`src/rtl/prog_loader_pkg.sv`:
```
// Shared widths, memory map defaults, FSM/err_code encodings and checksum helper.
package prog_loader_pkg;

    localparam int unsigned ADDR_WIDTH = 16;
    localparam int unsigned REG_WIDTH  = 8;
    localparam int unsigned CK_WIDTH   = 16;

    localparam logic [ADDR_WIDTH-1:0] INSTRUCTION_BASE = 16'h0200;
    localparam logic [ADDR_WIDTH-1:0] MEM_DEPTH        = 16'h0210;

    typedef enum logic [2:0] {
        IDLE    = 3'd0,
        ZERO    = 3'd1,
        LOAD    = 3'd2,
        VERIFY  = 3'd3,
        RELEASE = 3'd4,
        RUN     = 3'd5,
        ERROR   = 3'd6
    } state_t;

    typedef enum logic [1:0] {
        ERR_NONE     = 2'b00,
        ERR_OVERFLOW = 2'b01,
        ERR_CHECKSUM = 2'b10
    } err_code_t;

    // Modulo-2^16 accumulate of one program byte.
    function automatic logic [CK_WIDTH-1:0] ck_add(input logic [CK_WIDTH-1:0]  sum,
                                                    input logic [REG_WIDTH-1:0] data);
        return sum + CK_WIDTH'(data);
    endfunction

endpackage

```
`src/rtl/prog_loader_ld_checksum.sv`:
```
// 16-bit running byte checksum with synchronous clear.
module ld_checksum
    import prog_loader_pkg::*;
(
    input  logic                 clk,
    input  logic                 reset,
    input  logic                 clr_i,
    input  logic                 en_i,
    input  logic [REG_WIDTH-1:0] data_i,
    output logic [CK_WIDTH-1:0]  sum_o
);

    logic [CK_WIDTH-1:0] sum_q;

    // Clear wins over accumulate so a restart always begins from zero.
    always_ff @(posedge clk) begin
        if (reset || clr_i) begin
            sum_q <= '0;
        end else if (en_i) begin
            sum_q <= ck_add(sum_q, data_i);
        end
    end

    assign sum_o = sum_q;

endmodule

```
`src/rtl/prog_loader.sv`:
```
// Program loader: zero the program region, stream bytes in, read back and
// checksum them, then release the core from reset and kick the fetcher.
module prog_loader
    import prog_loader_pkg::*;
#(
    parameter logic [ADDR_WIDTH-1:0] BASE  = INSTRUCTION_BASE,
    parameter logic [ADDR_WIDTH-1:0] DEPTH = MEM_DEPTH
) (
    input  logic                  clk,
    input  logic                  reset,
    input  logic                  start,
    input  logic                  src_valid,
    input  logic [REG_WIDTH-1:0]  src_data,
    input  logic                  src_last,
    output logic                  src_ready,
    output logic                  mem_sel,
    output logic [ADDR_WIDTH-1:0] mem_addr,
    output logic                  mem_we,
    output logic [REG_WIDTH-1:0]  mem_dout,
    input  logic [REG_WIDTH-1:0]  mem_din,
    output logic                  core_reset_n,
    output logic                  trigger,
    output logic                  busy,
    output logic                  done,
    output logic                  error,
    output logic [1:0]            err_code
);

    // One extra bit so a completely full region (cnt == LEN) is representable.
    localparam int unsigned           CNT_WIDTH = ADDR_WIDTH + 1;
    localparam logic [CNT_WIDTH-1:0]  LEN       = CNT_WIDTH'(DEPTH) - CNT_WIDTH'(BASE);

    state_t                state_q;
    logic [CNT_WIDTH-1:0]  cnt_q;
    logic [CNT_WIDTH-1:0]  vcnt_q;
    logic                  last_q;
    logic                  src_ready_q;
    logic                  mem_sel_q;
    logic [ADDR_WIDTH-1:0] mem_addr_q;
    logic                  mem_we_q;
    logic [REG_WIDTH-1:0]  mem_dout_q;
    logic                  core_reset_n_q;
    logic                  trigger_q;
    logic                  busy_q;
    logic                  done_q;
    logic                  error_q;
    err_code_t             err_code_q;

    logic                  go_zero_c;
    logic                  accept_c;
    logic                  vf_en_c;
    logic [CK_WIDTH-1:0]   ld_sum;
    logic [CK_WIDTH-1:0]   vf_sum;
    logic [CK_WIDTH-1:0]   vf_total_c;

    // Handshake, restart and readback control decoded from the current state.
    always_comb begin
        go_zero_c  = start && (state_q inside {IDLE, RUN, ERROR});
        accept_c   = (state_q == LOAD) && src_ready_q && src_valid && (cnt_q != LEN);
        vf_en_c    = (state_q == VERIFY) && (vcnt_q != '0);
        vf_total_c = ck_add(vf_sum, mem_din);
    end

    ld_checksum u_ck_load (
        .clk    (clk),
        .reset  (reset),
        .clr_i  (go_zero_c),
        .en_i   (accept_c),
        .data_i (src_data),
        .sum_o  (ld_sum)
    );

    ld_checksum u_ck_verify (
        .clk    (clk),
        .reset  (reset),
        .clr_i  (go_zero_c),
        .en_i   (vf_en_c),
        .data_i (mem_din),
        .sum_o  (vf_sum)
    );

    // Loader FSM; every output is registered alongside the state transition.
    always_ff @(posedge clk) begin
        if (reset) begin
            state_q        <= IDLE;
            cnt_q          <= '0;
            vcnt_q         <= '0;
            last_q         <= 1'b0;
            src_ready_q    <= 1'b0;
            mem_sel_q      <= 1'b1;
            mem_addr_q     <= '0;
            mem_we_q       <= 1'b0;
            mem_dout_q     <= '0;
            core_reset_n_q <= 1'b0;
            trigger_q      <= 1'b0;
            busy_q         <= 1'b0;
            done_q         <= 1'b0;
            error_q        <= 1'b0;
            err_code_q     <= ERR_NONE;
        end else begin
            trigger_q <= 1'b0;
            mem_we_q  <= 1'b0;

            if (go_zero_c) begin
                state_q        <= ZERO;
                cnt_q          <= '0;
                vcnt_q         <= '0;
                last_q         <= 1'b0;
                src_ready_q    <= 1'b0;
                mem_sel_q      <= 1'b1;
                mem_addr_q     <= BASE;
                mem_we_q       <= 1'b1;
                mem_dout_q     <= '0;
                core_reset_n_q <= 1'b0;
                busy_q         <= 1'b1;
                done_q         <= 1'b0;
                error_q        <= 1'b0;
                err_code_q     <= ERR_NONE;
            end else begin
                case (state_q)
                    ZERO: begin
                        if (cnt_q == LEN - CNT_WIDTH'(1)) begin
                            state_q     <= LOAD;
                            cnt_q       <= '0;
                            src_ready_q <= 1'b1;
                        end else begin
                            cnt_q      <= cnt_q + CNT_WIDTH'(1);
                            mem_addr_q <= mem_addr_q + ADDR_WIDTH'(1);
                            mem_dout_q <= '0;
                            mem_we_q   <= 1'b1;
                        end
                    end

                    LOAD: begin
                        if (last_q) begin
                            // Final byte's write cycle has completed; start readback.
                            state_q    <= VERIFY;
                            last_q     <= 1'b0;
                            vcnt_q     <= '0;
                            mem_addr_q <= BASE;
                        end else if (src_valid) begin
                            if (cnt_q == LEN) begin
                                state_q     <= ERROR;
                                src_ready_q <= 1'b0;
                                busy_q      <= 1'b0;
                                error_q     <= 1'b1;
                                err_code_q  <= ERR_OVERFLOW;
                            end else begin
                                mem_we_q   <= 1'b1;
                                mem_addr_q <= BASE + cnt_q[ADDR_WIDTH-1:0];
                                mem_dout_q <= src_data;
                                cnt_q      <= cnt_q + CNT_WIDTH'(1);
                                if (src_last) begin
                                    last_q      <= 1'b1;
                                    src_ready_q <= 1'b0;
                                end
                            end
                        end
                    end

                    VERIFY: begin
                        if (vcnt_q == cnt_q) begin
                            if (vf_total_c == ld_sum) begin
                                state_q        <= RELEASE;
                                mem_sel_q      <= 1'b0;
                                core_reset_n_q <= 1'b1;
                            end else begin
                                state_q    <= ERROR;
                                busy_q     <= 1'b0;
                                error_q    <= 1'b1;
                                err_code_q <= ERR_CHECKSUM;
                            end
                        end else begin
                            vcnt_q <= vcnt_q + CNT_WIDTH'(1);
                            if (vcnt_q + CNT_WIDTH'(1) < cnt_q) begin
                                mem_addr_q <= mem_addr_q + ADDR_WIDTH'(1);
                            end
                        end
                    end

                    RELEASE: begin
                        state_q   <= RUN;
                        trigger_q <= 1'b1;
                        done_q    <= 1'b1;
                        busy_q    <= 1'b0;
                    end

                    default: begin
                        // IDLE, RUN and ERROR hold until start or reset.
                    end
                endcase
            end
        end
    end

    assign src_ready    = src_ready_q;
    assign mem_sel      = mem_sel_q;
    assign mem_addr     = mem_addr_q;
    assign mem_we       = mem_we_q;
    assign mem_dout     = mem_dout_q;
    assign core_reset_n = core_reset_n_q;
    assign trigger      = trigger_q;
    assign busy         = busy_q;
    assign done         = done_q;
    assign error        = error_q;
    assign err_code     = err_code_q;

endmodule

```
`config.mk`:
```
export PLATFORM = ihp-sg13g2
export DESIGN_NAME = prog_loader
export DESIGN_NICKNAME = d
export VERILOG_FILES = /design/src/rtl/prog_loader_pkg.sv /design/src/rtl/prog_loader_ld_checksum.sv /design/src/rtl/prog_loader.sv
export SDC_FILE = /design/constraint.sdc
export NUM_CORES = 1
export LEC_CHECK = 0
export ABC_AREA = 1
export ABC_CLOCK_PERIOD_IN_PS = 3700
export BUFFER_PORTS_ARGS = -buffer_cell sg13g2_buf_2
export CAP_MARGIN = 20
export CELL_PAD_IN_SITES_DETAIL_PLACEMENT = 0
export CELL_PAD_IN_SITES_GLOBAL_PLACEMENT = 1
export CORE_MARGIN = 22
export CORE_UTILIZATION = 45
export CTS_CLUSTER_DIAMETER = 200
export DETAILED_ROUTE_END_ITERATION = 10
export PLACE_DENSITY = 0.78
export RECOVER_POWER = 100
export SYNTH_ARGS = -nofsm -noshare
export SYNTH_HDL_FRONTEND = slang
export SYNTH_SLANG_ARGS = --single-unit
```
`constraint.sdc`:
```
create_clock -name clk -period 3.7 [get_ports clk]
set_clock_uncertainty 0.05 [all_clocks]
set_input_delay 0.74 -clock clk [delete_from_list [all_inputs] [get_ports clk]]
set_output_delay 0.74 -clock clk [all_outputs]
set_load 0.02 [all_outputs]
```
==> results of run 1 <==
[Yosys cell counts, drive strengths merged]
master / n
inv: 119
dfrbpq: 104
and3: 1
nand3: 38
and2: 2
o21ai: 66
nor2b: 31
nor2: 90
buf: 45
nand2: 176
nor3: 34
nor4: 7
xor2: 18
a22oi: 29
nand2b: 14
or2: 3
xnor2: 45
nand4: 9
a21oi: 84
tiehi: 1
a21o: 4
nand3b: 1
[logic make-up (layout without fill, tap and decap cells)]
family                 count (synthesis)  count (layout)
XOR/XNOR                              63              63
AND/OR/NAND/NOR                      406             406
flip-flops                           104             104
buffers and inverters                164             233
AO/OA/AOI/OAI                        183             183
other                                  1             104
[stage by stage]
| step | area [µm²] | total power, mW | utilization (%) | setup slack [ps] |
|---|---|---|---|---|
| 2_1_floorplan | 13000 | 2.43 | - | 1090 |
| 3_3_place_gp | 13300 | 2.66 | 49.7 | 783 |
| 3_5_place_dp | 13300 | 2.66 | 49.7 | 736 |
| 4_1_cts | 14100 | 3.67 | 52.7 | 849 |
| 5_1_grt | 14000 | 3.79 | 52.2 | 287 |
| 6_report | 14000 | 3.60 | 52.2 | 637 |
[routing by layer]
layer | global-route usage, % | wire, µm | up-vias
Metal5 | 0 | 16 | -
Metal1 | - | - | 3280
Metal4 | 0.230 | 743 | 2
Metal2 | 18.2 | 12900 | 2590
Metal3 | 11.7 | 10000 | 85
[cell type report]
cell class / instances / area [µm²] / share of cell area, %
multi-input cells: 652 / 6000 / 42.9
clock inverters: 8 / 43.5 / 0.312
clock buffers: 17 / 749 / 5.36
flip-flops and latches: 104 / 5090 / 36.5
tie cells: 104 / 755 / 5.40
inverters: 119 / 653 / 4.67
repair buffers: 89 / 679 / 4.86
[sequential cells by signal, summed over array words and instances, names as in the netlist]
signal	flops
busy	1
cnt_q	17
core_reset_n	1
done	1
err_code	2
error	1
last_q	1
mem_addr	16
mem_dout	8
mem_sel	1
mem_we	1
src_ready	1
state_q	3
trigger	1
u_ck_load.sum_o	16
u_ck_verify.sum_o	16
vcnt_q	17
[power breakdown]
part / switching (mW) / internal [mW]
logic: 0.513 / 0.313
registers: 0.0743 / 1.70
clock network: 0.341 / 0.654
[worst max path at each step]
stage / end
2_1_floorplan: mem_sel
3_3_place_gp: u_ck_load.sum_o[15]
3_5_place_dp: u_ck_load.sum_o[15]
4_1_cts: mem_addr[0]
5_1_grt: mem_addr[1]
6_report: mem_addr[1]
[critical path, delay by kind of cell (launching register included)]
| kind | cells | cell delay [ps] |
|---|---|---|
| buf+inv | 4 | 510 |
| simple gates | 16 | 1880 |
| flops | 1 | 240 |
| compound gates | 1 | 100 |
| xor+xnor | 1 | 160 |
==> out/qor.yml, run 1 <==
status: "complete, but fails checks"
violations: "fanout limit"
rsz0062_at_grt: "no"
nFillCells: 1626
startpoint: "vcnt_q[0]"
worstReg2RegStart: "vcnt_q[0]"
cts_htree_levels: 4
holdWs_ps: 235
slew_headroom_pct: 82.3
fmax_mhz: 327
holdPathEnd: "mem_dout[6]"
cap_violations: 0
setup_viol: 0
hold_buffers: 0
hold_viol: 0
ioPinCount: 55
cp_slowest_cell: "nor2_1"
cts_buffer_depth: 2
cts_tree: "done"
report.final.slew_viol_count: 0
dp_hpwl_um: 19300
grt_start_max_net_pins: 17
synth_simple_gate_area_share_pct: 27.9
final.setup.tns_ps: 0
drive_above_1_share_pct: 6.31
worstMarginPinSlew_ps: 443
regToRegSetupSlack_ps: 640
critPathMaxFanout: 8
final_cell_mix: "nand2_1 (161), inv_1 (126), dfrbpq_1 (104), tiehi (104), nor2_1 (87)"
min-delay-start: "mem_dout[6]"
area_delta_synth_final_pct: 14.3
instances_no_fill: 1093
p_per_area_nw_per_um2: 257
drv_fanout: 1
die_y_um: 209
cts_setup_buffers: 0
clk_pin_slew_worst_paths_ps: 30
start_util_pct: 45.7
post_synth.cell_area_avg_um2: 13.3
synth_warnings: 1
synth_seq_cells: 104
cp.arrival_ps: 3200
root_buffer: "buf_8"
yosys-top-cells-area: "dfrbpq_1 (42%), nand2_1 (9.1%), a21oi_1 (6.2%)"
min_period_ps: 3060
dp_cells: 1068
insertion_delay_ps: 300
die_x_um: 209
postSynthCellCount: 921
startpoint_type: "register"
numCtsBuffers: 17
path_class: "reg -> reg"
synth_top_cell_area_share_pct: 41.7
dr.pass1.iters: 6
synthMuxAreaShare_pct: 0
n_antenna_cell: 0
seq_area_frac_synth_pct: 41.7
ir_drop_mv: 3.67
portBuffers: 54
tapCellCount: 0
cp.required_ps: 3840
synth_comb_area_leader: "simple AND/OR/NAND/NOR gates"
route.detailed.wl_per_inst_um: 21.7
grt_util_all_layers_pct: 7.33
cts_resized: 0
viasPerCell: 5.45
synth_area_um2: 12200
die-area_um2: 43600
synthDistinctLibCells: 32
antenna_found_initial: 0
ant_nets: 0
drc: 0
hold_depth: 2
crit_path_max_incr_delay_ps: 270
gp_congestion: 0.502
num_rows: 43
r2r-end: "mem_addr[1]"
layout_commonest_cell: "nand2_1"
route.vias.total: 5957
first_iter_violations: 237
fin_nets: 1108
end_kind: "register"
routed_wirelength_um: 23700
grt_pass1_vias: 6167
p_leak_nw: 843
grt-ovfl-total: 0
core_area_um2: 26800
path_common_cell: "nand2_1"
period_share_pct: 82.8
yosys.area.top_type: "dfrbpq_1"
grt_first_pass_wirelength_um: 37900
synth_compound_area_share_pct: 14.1
path_cells: "nand2_1, inv_4, nand2_2, nor2_2, nand4_1, nand2b_1, nor2_2, nand3_1, nand2b_1, nand3b_1, inv_1, nand3_1, xnor2_1, a22oi_1, nand2_1, nand2_1, nand2_2, nor2_1, buf_1, buf_1, nand2_1, nor2b_2"
cts_num_sinks: 104
synth_xor_area_share_pct: 7.48
reg2regPathDepth: 22
hp-class: "reg -> reg"
Note: power is estimated with default switching activity, not from simulation.
==> inputs of run 2 (changes only) <==
Settings changed: ABC_CLOCK_PERIOD_IN_PS 3700 to 2530, CORE_UTILIZATION 45 to 43.
Clock period 3.7 ns to 2.53 ns, I/O delays scaled along.
==> out/qor.yml, run 2 (synthesis results as in run 1) <==
first_iter_violations: 238  # +0.42%
final.setup.tns_ps: 0  # unchanged
violations: "fanout limit"
p_leak_nw: 891  # +5.8%
min_period_ps: 2430  # -631 ps
power_mw: 5.52  # +53%
holdWs_ps: 235  # +0.673 ps
drive_above_1_share_pct: 8.96  # +2.6 points
regToRegSetupSlack_ps: 100  # -540 ps
layout_commonest_cell: "nand2_1"
ir_drop_mv: 6.74  # +83%
cp.required_ps: 2660  # -1180 ps
viasPerCell: 5.38  # -1.3%
die_y_um: 213  # +1.8%
dp_cells: 1115  # +4.4%
slew_headroom_pct: 86.2  # +3.8 points
final_cell_mix: "nand2_1 (153), inv_1 (124), buf_1 (114)"
tapCellCount: 0  # unchanged
start_util_pct: 43.6  # -2.1 points
cap_violations: 0  # unchanged
antenna_found_initial: 0  # unchanged
fmax_mhz: 411  # +26%
dp_hpwl_um: 19600  # +1.2%
cts_num_sinks: 104  # unchanged
clk_pin_slew_worst_paths_ps: 30  # about the same
cts_htree_levels: 4  # unchanged
n_antenna_cell: 0  # unchanged
core_area_um2: 28000  # +4.7%
report.final.slew_viol_count: 0  # unchanged
routed_wirelength_um: 24500  # +3.2%
root_buffer: "buf_8"
portBuffers: 54  # unchanged
period_share_pct: 96.1  # +13 points
fin_nets: 1165  # +5.1%
cts_buffer_depth: 2  # unchanged
critPathMaxFanout: 8  # unchanged
end_kind: "register"
grt_util_all_layers_pct: 7.35  # +0.022 points
p_per_area_nw_per_um2: 377  # +47%
grt_pass1_vias: 6237  # +1.1%
hp-class: "reg -> reg"
instances_no_fill: 1150  # +5.2%
ant_nets: 0  # unchanged
ioPinCount: 55  # unchanged
rsz0062_at_grt: "yes"
placed_cell_area_um2: 13700  # +3.2%
hold_buffers: 0  # unchanged
numCtsBuffers: 17  # unchanged
num_rows: 44  # +2.3%
status: "complete, but fails checks"
startpoint_type: "register"
insertion_delay_ps: 300  # about the same
dr.pass1.iters: 4  # -2
cp.arrival_ps: 2570  # -630 ps
die-area_um2: 45200  # +3.7%
gp_congestion: 0.472  # -6.1%
worstMarginPinSlew_ps: 347  # -96.0 ps
top_regs: "cnt_q: 17 flops, vcnt_q: 17 flops"
cts_tree: "done"
final_area_um2: 14600  # +4.7%
setup_viol: 0  # unchanged
grt_start_max_net_pins: 17  # unchanged
hold_viol: 0  # unchanged
drv_fanout: 1  # unchanged
route.vias.total: 6188  # +3.9%
area_delta_synth_final_pct: 19.6
grt_first_pass_wirelength_um: 38500  # +1.6%
grt-ovfl-total: 0  # unchanged
path_class: "reg -> reg"
route.detailed.wl_per_inst_um: 21.3  # -2.0%
die_x_um: 213  # +1.8%
drc: 0  # unchanged
[run 2: cell count changes in the layout (fill, tap and decap cells not counted), moves of 3 or more]
| cell | change |
|---|---|
| nor2_1 | -3 |
| buf_1 | +43 |
| buf_8 | +4 |
| nand2_2 | +8 |
| nor2_2 | +3 |
| buf_2 | +7 |
| nand2_1 | -8 |
[run 2: area by class of cell]
type	count	area [µm²]
tie cells	104	755
repair buffers	146	1250
fillers	1696	13400
inverters	119	657
flip-flops and latches	104	5100
clock buffers	17	749
multi-input cells	652	6070
clock inverters	8	43.5
[run 2: final timing paths]
| kind | from | endpoint | depth (start not counted) |
|---|---|---|---|
| max | vcnt_q[1] | mem_addr[6] | 22 |
| min | mem_dout[0] | mem_dout[0] | 2 |
| max reg2reg | vcnt_q[1] | mem_addr[6] | 22 |
| min reg2reg | mem_dout[0] | mem_dout[0] | 2 |
[run 2: layer usage]
metal	GRT usage, %	vias up	routed length, µm
Metal1	-	3414	-
Metal2	19.0	2688	13500
Metal3	11.3	84	10500
Metal4	0	2	455
Metal5	0	-	2
[run 2: critical path: stages, from the launching register on]
cell and delay [ps]:
dfrbpq_2 190, nand2_2 70, inv_4 30, nand2_2 50, nor2_2 80, nand4_1 120, nand2b_2 150, nor2_2 90
nand3_1 90, nand2b_2 130, nand3b_1 170, inv_2 70, nand3_1 110, xnor2_1 180, a22oi_1 130, nand2_2 70
nand2_2 40, nand2_2 60, nor2_2 80, buf_8 110, buf_1 90, o21ai_1 80, nor2b_2 50
[run 2: where the power goes]
group,internal (mW),switching [mW],total [mW]
clock network,0.957,0.505,1.46
registers,2.49,0.110,2.60
logic,0.652,0.807,1.46
[run 2: repair_timing]
item                       4_1_cts  5_1_grt
setup endpoints to repair        0       16
gates resized for setup          0       10
setup buffers                    0       10
[run 2: metrics by stage]
| step | utilization (%) | worst slack [ps] |
|---|---|---|
| floorplan | - | 154 |
| global placement | 49.0 | 33.4 |
| detailed placement | 49.0 | 11.5 |
| CTS | 51.8 | 77.8 |
| global route | 52.2 | -123 |
| finish | 52.2 | 98.2 |
==> inputs of run 3 (changes only) <==
Settings changed: CORE_ASPECT_RATIO set to 0.75, CORE_MARGIN 22 to 17.
==> out/qor.yml, run 3 (synthesis results as in run 1) <==
status: "complete, but fails checks"
violations: "fanout limit"
num_rows: 38  # -14%
die-area_um2: 41200  # -8.9%
final_cell_mix: "nand2_1 (151), inv_1 (125), buf_1 (114)"
regToRegSetupSlack_ps: 140  # +40 ps
rsz0062_at_grt: "yes"
dp_hpwl_um: 20000  # +2.1%
fmax_mhz: 418  # +1.5%
gp_congestion: 0.483  # +2.5%
ioPinCount: 55  # unchanged
area_delta_synth_final_pct: 19.2
fin_nets: 1161  # -0.34%
cts_htree_levels: 4  # unchanged
cp.required_ps: 2660  # about the same
ant_nets: 0  # unchanged
grt_start_max_net_pins: 17  # unchanged
report.final.slew_viol_count: 0  # unchanged
tapCellCount: 0  # unchanged
first_iter_violations: 203  # -15%
fin_util_pct: 52.2  # about the same
grt_first_pass_wirelength_um: 39300  # +1.9%
top_regs: "cnt_q: 17 flops, vcnt_q: 17 flops"
drc: 0  # unchanged
layout_commonest_cell: "nand2_1"
portBuffers: 54  # unchanged
route.vias.total: 6152  # -0.58%
insertion_delay_ps: 300  # about the same
die_x_um: 229  # +7.6%
clk_pin_slew_worst_paths_ps: 30  # about the same
die_y_um: 180  # -15%
end_kind: "register"
grt_pass1_vias: 6466  # +3.7%
cts_num_sinks: 104  # unchanged
antenna_found_initial: 0  # unchanged
drive_above_1_share_pct: 8.90  # -0.056 points
period_share_pct: 94.7  # -1.5 points
n_antenna_cell: 0  # unchanged
cp.arrival_ps: 2530  # -40 ps
core_area_um2: 27900  # -0.35%
viasPerCell: 5.37  # -0.23%
grt_util_all_layers_pct: 8.08  # +0.73 points
dr.pass1.iters: 4  # unchanged
worstMarginPinSlew_ps: 269  # -78.5 ps
hold_buffers: 0  # unchanged
cts_buffer_depth: 2  # unchanged
cp_slowest_cell: "dfrbpq_2"
startpoint_type: "register"
start_util_pct: 43.8  # +0.15 points
critPathMaxFanout: 8  # unchanged
path_class: "reg -> reg"
routed_wirelength_um: 24600  # +0.73%
hp-class: "reg -> reg"
hold_viol: 0  # unchanged
ir_drop_mv: 22.1  # +230%
drv_fanout: 1  # unchanged
root_buffer: "buf_8"
slew_headroom_pct: 89.3  # +3.1 points
crit_path_max_incr_delay_ps: 190  # about the same
min_period_ps: 2390  # -36.9 ps
cts_tree: "done"
grt-ovfl-total: 0  # unchanged
setup_viol: 0  # unchanged
dp_cells: 1111  # -0.36%
route.detailed.wl_per_inst_um: 21.5  # +1.1%
cap_violations: 0  # unchanged
instances_no_fill: 1146  # -0.35%
path_common_cell: "nand2_2"
p_per_area_nw_per_um2: 378  # +0.15%
p_leak_nw: 881  # -1.2%
numCtsBuffers: 17  # unchanged
run 3: cell types whose count changed in the layout (fill, tap and decap cells not counted):
cell	previous run	this run
inv_2	2	1
buf_8	5	4
inv_1	124	125
nor2b_1	15	13
buf_2	25	23
nor2b_2	16	18
nand2_1	153	151
buf_4	1	0
nand2_2	23	25
run 3: layout make-up:
class,count,area [µm²]
clock buffers,17,749
clock inverters,8,43.5
fillers,1710,13300
inverters,119,655
multi-input cells,652,6080
flip-flops and latches,104,5100
tie cells,104,755
repair buffers,142,1200
run 3: worst paths after layout:
path          startpoint           end  cells after the start
min          mem_dout[4]   mem_dout[4]                      2
max            vcnt_q[0]  mem_addr[14]                     25
min reg2reg  mem_dout[4]   mem_dout[4]                      2
max reg2reg    vcnt_q[0]  mem_addr[14]                     25
run 3: metal layers:
layer,GRT usage (%),vias to the layer above,routed length (µm)
Metal1,-,3389,-
Metal2,16.0,2696,11100
Metal3,16.2,67,13200
Metal4,0,0,273
Metal5,0,-,0
run 3: worst max-delay path: cells and delay by family, from the launching register on:
kind / cells / cell delay (ps)
AND/OR/NAND/NOR: 19 / 1580
buffers and inverters: 5 / 390
flip-flops: 1 / 190
AO/OA/AOI/OAI: 1 / 80
run 3: repair_timing:
item	in CTS	in global routing
setup buffers	0	11
endpoints found under the setup margin	0	16
resized for setup	0	12
run 3: report_power, final:
group | total, mW | switching, mW | internal [mW]
combinational | 1.44 | 0.815 | 0.629
clock | 1.46 | 0.506 | 0.957
sequential | 2.60 | 0.116 | 2.49
total | 5.51 | 1.44 | 4.07
run 3: metrics by stage:
step                      instance area, µm²  total power, mW  worst slack, ps  hold WS (ps)  TNS [ps]
after floorplan                        13000             3.55              154           225         0
after global placement                 13700             4.04             20.2           227         0
after detailed placement               13700             4.04            -48.1           229     -86.0
after CTS                              14500             5.52              129           239         0
after global routing                   14600             5.76            -41.5           263      -359
final                                  14600             5.51              135           233         0
